File: config.mk
export PLATFORM = asap7
export DESIGN_NAME = bsg_comm_link_chan_remap
export DESIGN_NICKNAME = d
export VERILOG_FILES = /design/src/rtl/bsg_comm_link_chan_remap.sv
export SDC_FILE = /design/constraint.sdc
export NUM_CORES = 1
export LEC_CHECK = 0
export ABC_AREA = 1
export BUFFER_PORTS_ARGS = -buffer_cell BUFx4_ASAP7_75t_R
export CAP_MARGIN = 20
export CORE_MARGIN = 0.75
export CORE_UTILIZATION = 45
export CORNER = TC
export CTS_CLUSTER_DIAMETER = 8
export CTS_CLUSTER_SIZE = 8
export DETAILED_ROUTE_END_ITERATION = 16
export HOLD_SLACK_MARGIN = 6.0
export PLACE_DENSITY_LB_ADDON = 0.1
export SYNTH_ARGS = -nofsm -noshare
export SYNTH_HDL_FRONTEND = slang
export SYNTH_SLANG_ARGS = --single-unit
File: constraint.sdc
# times in ps, capacitances in fF
create_clock -name clk_i -period 270 [get_ports clk_i]
set_input_delay 13.5 -clock clk_i [delete_from_list [all_inputs] [get_ports clk_i]]
set_output_delay 13.5 -clock clk_i [all_outputs]
set_load 0.5 [all_outputs]
File: src/rtl/bsg_comm_link_chan_remap.sv
// Runtime-programmable logical/physical channel remapper with staged, validated map commits
// and per-logical-channel calibration-pattern lock tracking.
module bsg_comm_link_chan_remap #(
   parameter int num_channels_p  = 4,
   parameter int channel_width_p = 8,
   parameter logic [num_channels_p*$clog2(num_channels_p)-1:0] default_map_p = 8'hE4,
   parameter logic [channel_width_p-1:0] calib_pattern_p = 8'hA5,
   parameter int calib_count_p   = 16
) (
   input  logic                                        clk_i,
   input  logic                                        async_reset_n_i,
   input  logic [num_channels_p-1:0]                   phys_v_i,
   input  logic [num_channels_p*channel_width_p-1:0]   phys_data_i,
   output logic [num_channels_p-1:0]                   log_v_o,
   output logic [num_channels_p*channel_width_p-1:0]   log_data_o,
   input  logic                                        map_v_i,
   input  logic [$clog2(num_channels_p)-1:0]           map_idx_i,
   input  logic [$clog2(num_channels_p)-1:0]           map_phys_i,
   input  logic                                        map_commit_i,
   output logic                                        map_ready_o,
   output logic                                        map_err_o,
   output logic [num_channels_p-1:0]                   calib_done_o,
   output logic                                        all_calib_done_o
);
   localparam int lg_n  = $clog2(num_channels_p);
   localparam int map_w = num_channels_p * lg_n;
   localparam int cnt_w = $clog2(calib_count_p + 1);
   localparam logic [cnt_w-1:0] cnt_max = cnt_w'(calib_count_p);

   typedef enum logic [1:0] {ST_ACTIVE = 2'd0, ST_STAGE = 2'd1, ST_CHECK = 2'd2} state_t;

   function automatic logic f_is_perm(input logic [map_w-1:0] m);
      logic ok;
      ok = 1'b1;
      for (int i = 0; i < num_channels_p; i++) begin
         ok = ok & (int'(m[i*lg_n +: lg_n]) < num_channels_p);
         for (int j = i + 1; j < num_channels_p; j++) begin
            ok = ok & (m[i*lg_n +: lg_n] != m[j*lg_n +: lg_n]);
         end
      end
      return ok;
   endfunction

   if (num_channels_p < 2 || calib_count_p < 1 || !f_is_perm(default_map_p)) begin : g_bad_params
      $error("bsg_comm_link_chan_remap: illegal parameters or default_map_p is not a permutation");
   end

   state_t                                     r_state, w_next_state;
   logic [map_w-1:0]                           r_active, r_staged;
   logic                                       r_err;
   logic [num_channels_p-1:0]                  r_log_v, r_done;
   logic [num_channels_p*channel_width_p-1:0]  r_log_data;
   logic [cnt_w-1:0]                           r_cnt [num_channels_p];
   logic [cnt_w-1:0]                           w_cnt_inc [num_channels_p];
   logic [num_channels_p-1:0]                  w_map_v;
   logic [num_channels_p*channel_width_p-1:0]  w_map_data;
   logic                                       w_ready, w_legal, w_commit_ok;

   assign w_ready     = (r_state != ST_CHECK);
   assign w_legal     = f_is_perm(r_staged);
   assign w_commit_ok = (r_state == ST_CHECK) && w_legal;

   // Config FSM state register
   always_ff @(posedge clk_i or negedge async_reset_n_i) begin
      if (!async_reset_n_i) r_state <= ST_ACTIVE;
      else                  r_state <= w_next_state;
   end

   // Config FSM next state
   always_comb begin
      w_next_state = r_state;
      case (r_state)
         ST_ACTIVE: begin
            if (map_commit_i)  w_next_state = ST_CHECK;
            else if (map_v_i)  w_next_state = ST_STAGE;
            else               w_next_state = ST_ACTIVE;
         end
         ST_STAGE: begin
            if (map_commit_i)  w_next_state = ST_CHECK;
            else               w_next_state = ST_STAGE;
         end
         ST_CHECK: w_next_state = ST_ACTIVE;
         default:  w_next_state = ST_ACTIVE;
      endcase
   end

   // Active/staged maps and sticky commit error; a same-cycle write lands before the check
   always_ff @(posedge clk_i or negedge async_reset_n_i) begin
      if (!async_reset_n_i) begin
         r_active <= default_map_p;
         r_staged <= default_map_p;
         r_err    <= 1'b0;
      end else if (r_state == ST_CHECK) begin
         if (w_legal) begin
            r_active <= r_staged;
            r_err    <= 1'b0;
         end else begin
            r_staged <= r_active;
            r_err    <= 1'b1;
         end
      end else if (map_v_i) begin
         r_staged[int'(map_idx_i)*lg_n +: lg_n] <= map_phys_i;
      end
   end

   // Mapped physical inputs and saturating counter increments per logical channel
   always_comb begin
      w_map_v    = '0;
      w_map_data = '0;
      for (int l = 0; l < num_channels_p; l++) begin
         w_map_v[l] = phys_v_i[r_active[l*lg_n +: lg_n]];
         w_map_data[l*channel_width_p +: channel_width_p] =
            phys_data_i[int'(r_active[l*lg_n +: lg_n])*channel_width_p +: channel_width_p];
         w_cnt_inc[l] = (r_cnt[l] == cnt_max) ? r_cnt[l] : r_cnt[l] + cnt_w'(1);
      end
   end

   // Registered datapath, captured regardless of valid
   always_ff @(posedge clk_i or negedge async_reset_n_i) begin
      if (!async_reset_n_i) begin
         r_log_v    <= '0;
         r_log_data <= '0;
      end else begin
         r_log_v    <= w_map_v;
         r_log_data <= w_map_data;
      end
   end

   // Calibration lock tracking; a successful commit restarts every channel
   always_ff @(posedge clk_i or negedge async_reset_n_i) begin
      if (!async_reset_n_i) begin
         for (int l = 0; l < num_channels_p; l++) r_cnt[l] <= '0;
         r_done <= '0;
      end else if (w_commit_ok) begin
         for (int l = 0; l < num_channels_p; l++) r_cnt[l] <= '0;
         r_done <= '0;
      end else begin
         for (int l = 0; l < num_channels_p; l++) begin
            if (!w_map_v[l]) begin
               r_cnt[l] <= r_cnt[l];
            end else if (w_map_data[l*channel_width_p +: channel_width_p] == calib_pattern_p) begin
               r_cnt[l]  <= w_cnt_inc[l];
               r_done[l] <= r_done[l] | (w_cnt_inc[l] == cnt_max);
            end else begin
               r_cnt[l] <= r_done[l] ? r_cnt[l] : '0;
            end
         end
      end
   end

   assign log_v_o          = r_log_v;
   assign log_data_o       = r_log_data;
   assign map_ready_o      = w_ready;
   assign map_err_o        = r_err;
   assign calib_done_o     = r_done;
   assign all_calib_done_o = &r_done;

endmodule

# Word-level counts from Yosys, hierarchy flattened
# Index checks and enable logic that the tools add are counted.
# classes
n_addsub	5
order_cmp	4
n_eq_ne	25
n_shift	6
n_mux	43
bitwise_logic	9
reduce_logical	20
# op_table
cell	count
$shiftx A32 B6 Y8	4
$mux W5	16
$eq A5 B5 Y1 const B	8
$neg A3 Y33	1
$shift A2 B33 Y8 const A	1
$shiftx A2 B33 Y8	1
$eq A8 B8 Y1 const B	4
$mux W8	3
$add A5 B1 Y5 const B	4
$mux W20	1
$reduce_bool A2 Y1	9
$reduce_and A2 Y1	8
$mux W1	14
$lt A2 B3 Y1 const B	4
$ne A2 B2 Y1	6
$ne A3 B1 Y1 const B	4
$bmux W1 S2	4
$bwmux W8	1
$and A1 B1 Y1	5
$mux W2	2
$mux W4	1
$or A1 B1 Y1	4
$pmux W2 S2	1
$reduce_and A4 Y1	1
other kinds (5)	5
# word_totals
ff_bits	79
in_bits	44
output_inout_bits	43
elab_cells	126

# Longest topological paths before layout
# Gate-level depths: netlist of run 1.
# logic_depth
ltp_word	9
depth_mapped	12
mapped_depth_nobuf	10

# Worst setup path before layout of run 1
# No wires, ideal clock.
# synth_timing
path_kind	register to register
start	reg r_staged[7]
end	reg r_cnt[10] (netlist name)
arrival_time_ps	284.5
t_required_ps	247.1
slack_ps	-37.4
path_stages_with_launch	10
synth_period_minus_slack_ps	307.4
cell_sequence	DFFASRHQNx1 XOR2x2 NOR2x1 NOR2x1 NAND2x2 NOR2x2 AOI21x1 NAND2x2 NAND2x1 NAND2x2
# synth_via
elab_chain_len	8
# synth_rtl
item	line_no	source
start: declaration	49	logic [map_w-1:0] r_active, r_staged;
start signal: assignment	91	r_staged <= default_map_p;
start signal: assignment	98	r_staged <= r_active;
start signal: indexed assignment	102	r_staged[int'(map_idx_i)*lg_n +: lg_n] <= map_phys_i;
$ne A2 B2 Y1	38	ok = ok & (m[i*lg_n +: lg_n] != m[j*lg_n +: lg_n]);
$and A1 B1 Y1 (3 in series)	38	
$and A1 B1 Y1 (*)	38	
$logic_and A1 B1 Y1 (*)	61	assign w_commit_ok = (r_state == ST_CHECK) && w_legal;
$ne A3 B1 Y1 (no line) or $reduce_bool A2 Y1 (tied branches)	-	
$reduce_and A2 Y1 (no line)	-	
end signal: indexed assignment	140	r_cnt[l] <= r_cnt[l];
end signal: indexed assignment	142	r_cnt[l] <= w_cnt_inc[l];
end signal: indexed assignment	145	r_cnt[l] <= r_done[l] ? r_cnt[l] : '0;
end: declaration	53	logic [cnt_w-1:0] r_cnt [num_channels_p];
# Mark *: on every way between the ends. The rest lies on a longest branch, timed or not.
# A chain may end at the register's enable or synchronous reset.

# Worst setup path in the final report of run 1
# layout_timing
start	reg r_active[2]
end	reg r_cnt[10] (netlist name)
# layout_via
elab_chain_len	5
# layout_rtl
item	line_no	source
start: declaration	49	
start signal: assignment	90	r_active <= default_map_p;
start signal: assignment	95	r_active <= r_staged;
$shiftx A32 B6 Y8 (*)	113	phys_data_i[int'(r_active[l*lg_n +: lg_n])*channel_width_p +: channel_width_p];
net w_map_data[15]	56	logic [num_channels_p*channel_width_p-1:0] w_map_data;
$eq A8 B8 Y1 (*)	141	end else if (w_map_data[l*channel_width_p +: channel_width_p] == calib_pattern_p) begin
$mux W5	141	
$mux W5	139	if (!w_map_v[l]) begin
$mux W20	134	end else if (w_commit_ok) begin
# Mark *: on every way through the listed nets, which the timed path passes. The rest lies on a longest branch. The select of a mux whose other input is x is not followed.

==> impl_metrics.tcl, run 1 <==
set metrics [dict create \
    cp_common_cell "NAND2x2" \
    rsz0062_at_grt "yes" \
    wl_m4_microns 157 \
    cp_max_fo 7 \
    relSlewSlack 0.274 \
    globalRoute.totalOverflow 0 \
    wl_m2_microns 814 \
    io_buffers 86 \
    cp-start-kind "register" \
    netlist_area_sq_um 96.1 \
    final_cells 1150 \
    timing.final.crit_share 1.17 \
    num_rows 53 \
    status "finished with violations" \
    vias 7105 \
    seqPwrFrac 0.213 \
    drtIter0Drc 120 \
    skew_ps 4.78 \
    synth.distinct_cells 37 \
    h-tree-depth 3 \
    p_clk_frac 0.103 \
    core_sq_um 209 \
    drive_gt1_frac 0.393 \
    slowest_delay_ps 69 \
    hold_class "primary input to async pin" \
    layout.nets 1083 \
    p_comb_frac 0.684 \
    dieHeight_microns 16.1 \
    fin_ws_ps -44.8 \
    cts_tree "built" \
    drv_cap 0 \
    intPower_uw 1320 \
    routed_via_density 6.18 \
    grt_pass1_vias 6748 \
    seq_area_frac_synth 0.312 \
    routed_wl_microns 2170 \
    antenna_left 0 \
    worst-path-buf-inv 3 \
    firstDrtPassIters 4 \
    cp_top_family "simple AND/OR/NAND/NOR gates" \
    chipWidth_microns 16.1 \
    wl_m3_microns 1140 \
    numCtsBuffers 9 \
    async_reset_ff_frac 1.00 \
    gr-usage-all-layers 0.101 \
    crit_chain "BUFx3 -> BUFx12f -> AND2x2 -> OAI21x1 -> NAND2x2 -> NAND2x2 -> NOR2x2 -> NAND3x2 -> BUFx6f -> NAND3x2 -> NAND2x2" \
    synth_ff_type "DFFASRHQNx1" \
    dp_hpwl_microns 1640 \
    p_leak_uw 0.108 \
    end_kind "register" \
    postLayoutCellArea_sq_um 128 \
    drv_slew 0 \
    setup_violations 41 \
    hold_viol_final 0 \
    layout.filler_cells 1162 \
    peakVddDrop_mv 5.38 \
    yosysWarnings 1 \
    min_period_ps 315 \
    place.gp.congestion 0.557 \
    grt_max_degree 45 \
    fmax_mhz 3180 \
    p_sw_uw 1010 \
    cpMaxStageDelayCell "DFFASRHQNx1" \
    p_sw_frac 0.433 \
    io_pins 87 \
    final.setup.tns_ps -1529 \
    violations "setup timing" \
    power_uw 2330 \
    cp_data_arrival_time_ps 364 \
    dieArea_sq_um 260 \
    syn_inst 734 \
    clk_latency_ps 66 \
    avgSynthCellArea_sq_um 0.131 \
    clockBufferDepth 2 \
    drc 0 \
    place_inst 1068 \
    critPathRequiredTime_ps 319 \
    path_clk_slew_ps 28 \
    cts_num_sinks 79 \
    wl_per_cell_microns 1.89 \
    path_class "register to register" \
    synth_seq_cells 79 \
    placed_area_sq_um 117 \
    cts_root_buf "BUFx4" \
    grt_pass1_wl_microns 3360 \
    worst_pin_slew_ps 232 \
    n_antenna_cell 0 \
    pre_cts_slack_ps -45.1 \
    area_delta_synth_final_pct 33.7 \
    power_density_nw_per_um2 18100 \
    initial_core_util 0.460 \
]
-- cells in the mapped netlist (all sizes together) (4+ instances only) --
cell type	number	area, sq um
AND2	36	3.32
OA21	8	0.816
XNOR2	4	0.642
BUF	30	4.61
OAI21	62	7.23
AOI22	4	0.583
OR2	4	0.350
AO21	19	1.66
NOR2	110	9.91
OR4	5	0.510
XOR2	19	3.05
NOR3	21	3.50
NAND2	148	14.8
NAND3	24	4.37
DFFASRHQN	79	29.9
INV	110	5.15
AND3	9	0.787
AOI21	37	4.32
-- state kept, by name, indices dropped and copies added (netlist names) --
register      flops
r_staged          8
log_v_o           4
r_cnt            20
log_data_o       32
r_state           2
map_err_o         1
r_active          8
calib_done_o      4
-- power by group through the flow --
stage	Sequential, uW	Clock [uW]	Combinational (uW)
2_1_floorplan	501	0	978
3_3_place_gp	509	0	1390
3_5_place_dp	510	0	1400
4_1_cts	499	245	1480
5_1_grt	503	257	1660
6_report	497	241	1590
-- placed cells by master (no fill, tap or decap), types with 9 or more instances in the layout --
master	netlist	final
NAND2x1	116	107
INVx1	101	101
NOR2x1	105	96
BUFx4	0	95
DFFASRHQNx1	79	79
TIEHIx1	1	79
BUFx3	3	77
OAI21x1	62	62
NAND2x2	32	41
BUFx6f	12	39
AOI21x1	37	37
BUFx2	4	30
AND2x2	33	27
AO21x1	19	19
XOR2x2	19	19
NOR3x1	20	18
NAND3x1	20	16
NOR2x2	5	14
AND2x4	3	9
AND3x1	9	9
BUFx12f	7	9
-- final timing paths --
| check | from | endpoint | slack, ps | depth (start not counted) |
|---|---|---|---|---|
| hold reg to reg | calib_done_o[3]$_DFFE_PN0P_ | calib_done_o[3]$_DFFE_PN0P_ | 62 | 1 |
| max in group asynchronous | async_reset_n_i | r_cnt[17]$_DFFE_PN0P_ | 160 | 5 |
| min in group clk_i | map_phys_i[1] | r_staged[5]$_DFFE_PN1P_ | 9 | 5 |
| setup / recovery | r_active[2]$_DFFE_PN1P_ | r_cnt[10]$_DFFE_PN0P_ | -45 | 11 |
| setup reg to reg | r_active[2]$_DFFE_PN1P_ | r_cnt[10]$_DFFE_PN0P_ | -45 | 11 |
| hold / removal | async_reset_n_i | log_data_o[27]$_DFF_PN0_ | 7 | 5 |
-- logic make-up after synthesis --
group | share of synthesized area
and+or+nand+nor | 0.393
buffers and inverters | 0.102
AOI/OAI and AO/OA | 0.155
DFF | 0.312
xor gates and xnor gates | 0.0384
other | 0.000455
-- metrics by stage --
| stage | hold WS, ps | utilization |
|---|---|---|
| after floorplan | -13.2 | - |
| after global placement | 43.9 | 0.560 |
| after detailed placement | 44.0 | 0.560 |
| after CTS | 6.84 | 0.594 |
| after global routing | 6.86 | 0.616 |
| final | 7.09 | 0.616 |
-- routing by layer --
| metal | global-route usage | share of wire | vias up |
|---|---|---|---|
| M1 | - | - | 2789 |
| M2 | 0.228 | 0.38 | 3936 |
| M3 | 0.218 | 0.52 | 321 |
| M4 | 0.0211 | 0.072 | 59 |
| M5 | 0.0243 | 0.028 | 0 |
| M6 | 0 | 0 | 0 |
| M7 | 0 | 0 | - |
-- worst min-delay path: stages --
cell	delay (ps)
BUFx2	13
BUFx2	16
BUFx2	16
BUFx4	23
BUFx6f	27
-- layout make-up --
type	count	area (sq um)	share of cell area
inverter	110	5.29	0.0412
tie	79	3.46	0.0269
timing repair inverter	2	0.146	0.00114
clock buffer	13	1.57	0.0123
clock inverter	3	0.277	0.00216
timing repair buffer	244	26.1	0.204
sequential	79	29.9	0.233
multi-input combinational	514	58.5	0.456
tap	106	3.09	0.0241
-- repair_timing --
item,in CTS,in global routing
setup endpoints to repair,41,41
setup buffers,7,21
gates cloned,6,3
hold buffers,29,0
endpoints found under the hold margin,72,0
pin swaps,17,37
resized for setup,38,41
Note: power is estimated with default switching activity, not from simulation.
==> run 2: changes to the inputs <==
--- a/config.mk
+++ b/config.mk
@@ -16,6 +16,7 @@
 export DETAILED_ROUTE_END_ITERATION = 16
 export HOLD_SLACK_MARGIN = 6.0
 export PLACE_DENSITY_LB_ADDON = 0.1
+export SETUP_SLACK_MARGIN = 10.0
 export SYNTH_ARGS = -nofsm -noshare
 export SYNTH_HDL_FRONTEND = slang
 export SYNTH_SLANG_ARGS = --single-unit
==> impl_metrics.tcl, run 2 (synthesis gave the netlist of run 1 again) <==
set metrics [dict create \
    drive_gt1_frac 0.409 \
    area_delta_synth_final_pct 35.3 \
    io_buffers 86 \
    drtIter0Drc 105 \
    cp_common_cell "NAND2x2" \
    end_kind "register" \
    cp_max_fo 13 \
    hold_viol_final 0 \
    firstDrtPassIters 4 \
    chipWidth_microns 16.1 \
    violations "setup timing" \
    peakVddDrop_mv 4.92 \
    cts_root_buf "BUFx4" \
    dieArea_sq_um 260 \
    path_clk_slew_ps 26 \
    p_comb_frac 0.696 \
    place.gp.congestion 0.578 \
    critPathRequiredTime_ps 318 \
    crit_cells 10 \
    seqPwrFrac 0.214 \
    placed_area_sq_um 117 \
    layout.nets 1086 \
    initial_core_util 0.460 \
    grt_pass1_vias 6904 \
    dieHeight_microns 16.1 \
    setup_violations 41 \
    cpMaxStageDelayCell "DFFASRHQNx1" \
    cp-start-kind "register" \
    clockBufferDepth 2 \
    worst-path-buf-inv 2 \
    fmax_mhz 3190 \
    slowest_delay_ps 63 \
    cp-startpoint "r_active[1]$_DFFE_PN0P_" \
    grt_max_degree 51 \
    fin_util 0.623 \
    p_sw_frac 0.441 \
    r2r-start "r_active[1]$_DFFE_PN0P_" \
    cts_tree "built" \
    power_density_nw_per_um2 17900 \
    postLayoutCellArea_sq_um 130 \
    globalRoute.totalOverflow 0 \
    routed_wl_microns 2150 \
    pre_cts_slack_ps -53.3 \
    p_sw_uw 1030 \
    cp_top_family "simple AND/OR/NAND/NOR gates" \
    rsz0062_at_grt "yes" \
    vias 7098 \
    n_antenna_cell 0 \
    largest_reg_flops 32 \
    worst-r2r-cell-count 10 \
    status "finished with violations" \
    num_rows 53 \
    cts_num_sinks 79 \
    p_clk_frac 0.090 \
    drc 0 \
    multiInputGateArea_sq_um 59.7 \
    io_pins 87 \
    hold_class "primary input to async pin" \
    wl_per_cell_microns 1.87 \
    drv_cap 0 \
    timing.final.crit_share 1.16 \
    relSlewSlack 0.193 \
    grt_pass1_wl_microns 3460 \
    clk_latency_ps 66 \
    gr-usage-all-layers 0.104 \
    core_sq_um 209 \
    final_common_cell "INVx1" \
    path_class "register to register" \
    fin_ws_ps -43.4 \
    drv_slew 0 \
    seq_area_sq_um 29.9 \
    h-tree-depth 3 \
    skew_ps 4.09 \
    layout.filler_cells 1102 \
    antenna_left 0 \
    worst_pin_slew_ps 258 \
    power_uw 2330 \
    dp_hpwl_microns 1660 \
    numCtsBuffers 9 \
    routed_via_density 6.16 \
    p_leak_uw 0.110 \
    intPower_uw 1300 \
    crit_chain "BUFx6f -> INVx3 -> OAI21x1 -> AO21x1 -> NAND2x2 -> AND2x4 -> AOI21x1 -> NAND2x2 -> NAND2x1 -> NAND2x2" \
    cp_data_arrival_time_ps 362 \
    layout_common_cells "101 x INVx1, 98 x NAND2x1, 95 x BUFx4" \
    min_period_ps 313 \
]
run 2: final cells by class:
class	instances	area share
multi-input combinational	514	0.459
tie	79	0.0266
sequential	79	0.230
timing repair inverter	1	0.000673
timing repair buffer	248	0.207
clock inverter	5	0.00314
inverter	110	0.0408
clock buffer	10	0.00841
tap	106	0.0238
run 2: final timing paths:
kind	to	slack (ps)
max	r_cnt[18]$_DFFE_PN0P_	-43
min in group clk_i	r_staged[5]$_DFFE_PN1P_	10
max reg2reg	r_cnt[18]$_DFFE_PN0P_	-43
max in group asynchronous	r_active[0]$_DFFE_PN0P_	148
min reg2reg	calib_done_o[3]$_DFFE_PN0P_	62
min	log_data_o[31]$_DFF_PN0_	8
run 2: timing repair:
item,CTS,global route
endpoints found under the hold margin,70,0
hold buffers,33,0
pin swaps,39,28
resized for setup,67,27
endpoints found under the setup margin,40,41
setup buffers,16,13
cloned,6,2
run 2: power by group through the flow:
| stage | registers [uW] | logic (uW) | clock network, uW |
|---|---|---|---|
| floorplan | 501 | 978 | 0 |
| global placement | 512 | 1400 | 0 |
| detailed placement | 512 | 1410 | 0 |
| CTS | 500 | 1580 | 214 |
| global route | 506 | 1700 | 225 |
| finish | 499 | 1620 | 210 |
run 2: routing by layer:
| layer | vias to the layer above | track usage | wire length [microns] |
|---|---|---|---|
| M7 | - | 0 | 0 |
| M6 | 0 | 0 | 0 |
| M5 | 0 | 0.0282 | 64 |
| M4 | 65 | 0.0229 | 155 |
| M3 | 312 | 0.225 | 1130 |
| M2 | 3931 | 0.230 | 805 |
| M1 | 2790 | - | - |
run 2: worst reg2reg max path: stages (launching register included):
cell	delay (ps)
DFFASRHQNx1	63
BUFx6f	30
INVx3	26
OAI21x1	15
AO21x1	29
NAND2x2	21
AND2x4	26
AOI21x1	16
NAND2x2	36
NAND2x1	22
NAND2x2	13
run 2: metrics by stage:
stage	hold slack [ps]	instances	TNS, ps
final	7.94	1152	-1356
after CTS	6.19	1138	-1234
after detailed placement	44.8	1068	-1293
after global placement	43.9	1068	-1135
after global routing	7.22	1152	-1811
after floorplan	-13.2	812	-916
==> run 3: changes to the inputs <==
==> constraint.sdc (replaced) <==
# times in ps, capacitances in fF
create_clock -name clk_i -period 270 [get_ports clk_i]
set_input_delay 54 -clock clk_i [delete_from_list [all_inputs] [get_ports clk_i]]
set_output_delay 54 -clock clk_i [all_outputs]
set_load 0.5 [all_outputs]
==> impl_metrics.tcl, run 3 (synthesis gave the netlist of run 1 again) <==
set metrics [dict create \
    wl_m4_microns 147 \
    rsz0062_at_grt "yes" \
    p_clk_frac 0.092 \
    crit_chain "XOR2x2 -> NOR2x1 -> NOR2x1 -> NAND2x2 -> BUFx6f -> NOR3x2 -> BUFx6f -> NOR3x1 -> NAND2x1 -> NAND2x1" \
    reg2reg_slack_ps -43 \
    routed.top_layer "M5" \
    p_comb_frac 0.697 \
    hold_class "primary input to register" \
    antenna_left 0 \
    chipWidth_microns 16.1 \
    peakVddDrop_mv 5.59 \
    clockBufferDepth 2 \
    fin_ws_ps -43.1 \
    routed_wl_microns 2140 \
    intPower_uw 1300 \
    dp_hpwl_microns 1640 \
    cpMaxStageDelayCell "DFFASRHQNx1" \
    skew_ps 4.19 \
    n_antenna_cell 0 \
    grt_pass1_wl_microns 3350 \
    status "finished with violations" \
    hold_viol_final 0 \
    h-tree-depth 3 \
    wl_m3_microns 1110 \
    timing.final.crit_share 1.16 \
    r2r_end "r_cnt[5]$_DFFE_PN0P_" \
    relSlewSlack 0.638 \
    largest_reg_flops 32 \
    area_delta_synth_final_pct 33.6 \
    routed_via_density 6.19 \
    wl_per_cell_microns 1.88 \
    io_pins 87 \
    firstDrtPassIters 4 \
    dieHeight_microns 16.1 \
    place_inst 1068 \
    globalRoute.totalOverflow 0 \
    drv_cap 0 \
    critPathRequiredTime_ps 318 \
    cts_num_sinks 79 \
    worst-r2r-cell-count 10 \
    num_rows 53 \
    clk_latency_ps 66 \
    final_cells 1136 \
    cts_root_buf "BUFx4" \
    dieArea_sq_um 260 \
    slowest_delay_ps 79 \
    core_sq_um 209 \
    vias 7030 \
    final_common_cell "INVx1" \
    path_clk_slew_ps 27 \
    power_density_nw_per_um2 18100 \
    violations "setup timing" \
    p_leak_uw 0.108 \
    power_uw 2330 \
    layout.nets 1069 \
    drc 0 \
    setup.worst_path.end "r_cnt[5]$_DFFE_PN0P_" \
    drive_gt1_frac 0.395 \
    p_sw_uw 1030 \
    fmax_mhz 3190 \
    p_sw_frac 0.440 \
    cts_tree "built" \
    gr-usage-all-layers 0.101 \
    wl_m2_microns 818 \
    cp_data_arrival_time_ps 361 \
    grt_pass1_vias 6711 \
    r2r-start "r_staged[3]$_DFFE_PN0P_" \
    grt_max_degree 37 \
    seqPwrFrac 0.211 \
    path_class "register to register" \
    initial_core_util 0.460 \
    drv_slew 0 \
    place.gp.congestion 0.567 \
    numCtsBuffers 9 \
    setup_violations 41 \
    cp-startpoint "r_staged[3]$_DFFE_PN0P_" \
    cp_max_fo 6 \
    end_kind "register" \
    cp-start-kind "register" \
    worst_pin_slew_ps 116 \
    min_period_ps 313 \
    layout_common_cells "101 x INVx1, 100 x NAND2x1, 96 x NOR2x1" \
    io_buffers 86 \
    drtIter0Drc 135 \
]
## run 3: changes by cell type in the layout (fill, tap and decap cells not counted), moves of 3 or more
cell     previous run  this run
NAND3x2            13        10
NAND3x1            11        14
BUFx6f             48        52
BUFx3              70        85
INVx3               6         3
BUFx12f             9         6
BUFx2              33         2
## run 3: metal layers
| metal | up-vias | global-route usage |
|---|---|---|
| M4 | 63 | 0.0209 |
| M6 | 0 | 0 |
| M7 | - | 0 |
| M5 | 0 | 0.0277 |
| M3 | 316 | 0.214 |
| M2 | 3893 | 0.228 |
| M1 | 2758 | - |
## run 3: worst min path at each step
| stage | start | cells after the start | end |
|---|---|---|---|
| floorplan | async_reset_n_i | 0 | r_active[2]$_DFFE_PN1P_ |
| global placement | calib_done_o[3]$_DFFE_PN0P_ | 1 | calib_done_o[3]$_DFFE_PN0P_ |
| detailed placement | calib_done_o[3]$_DFFE_PN0P_ | 1 | calib_done_o[3]$_DFFE_PN0P_ |
| CTS | map_commit_i | 2 | r_state[1]$_DFF_PN0_ |
| global route | map_commit_i | 2 | r_state[1]$_DFF_PN0_ |
| finish | map_commit_i | 2 | r_state[1]$_DFF_PN0_ |
## run 3: worst max-delay path, delay by kind of cell, from the launching register on
kind                      cells  cell delay (ps)
and+or+nand+nor               7              116
xor gates and xnor gates      1               39
buffers and inverters         2               56
DFF                           1               79
## run 3: timing repair
action,in CTS,in global routing
gates cloned,7,0
endpoints found under the hold margin,18,0
setup buffers,22,24
hold buffers,1,0
resized for setup,52,34
endpoints found under the setup margin,43,43
pin swaps,37,35
## run 3: area by class of cell
cell class	instances	area, sq um
Clock buffer	10	0.991
Tap cell	106	3.09
Inverter	110	5.51
Multi-Input combinational cell	514	59.1
Fill cell	1110	80.3
Clock inverter	6	0.554
Sequential cell	79	29.9
Tie cell	79	3.46
Timing Repair Buffer	230	25.5
Timing Repair inverter	2	0.204
## run 3: metrics by stage
stage                     setup slack (ps)  setup TNS, ps  hold slack (ps)  utilization  area [sq um]
after CTS                            -46.6          -1387             8.64        0.593           124
after global routing                 -52.8          -1746             6.00        0.615           128
after floorplan                      -33.5           -916             27.3            -          99.9
final                                -43.1          -1387             11.7        0.615           128
after detailed placement             -51.6          -1401             64.8        0.562           117
after global placement               -49.5          -1312             62.8        0.562           117
## run 3: power by group through the flow
stage          sequential [uW]  combinational, uW  clock [uW]
2_1_floorplan              501                978           0
3_3_place_gp               511               1400           0
3_5_place_dp               512               1410           0
4_1_cts                    496               1540         218
5_1_grt                    497               1690         228
6_report                   491               1620         214
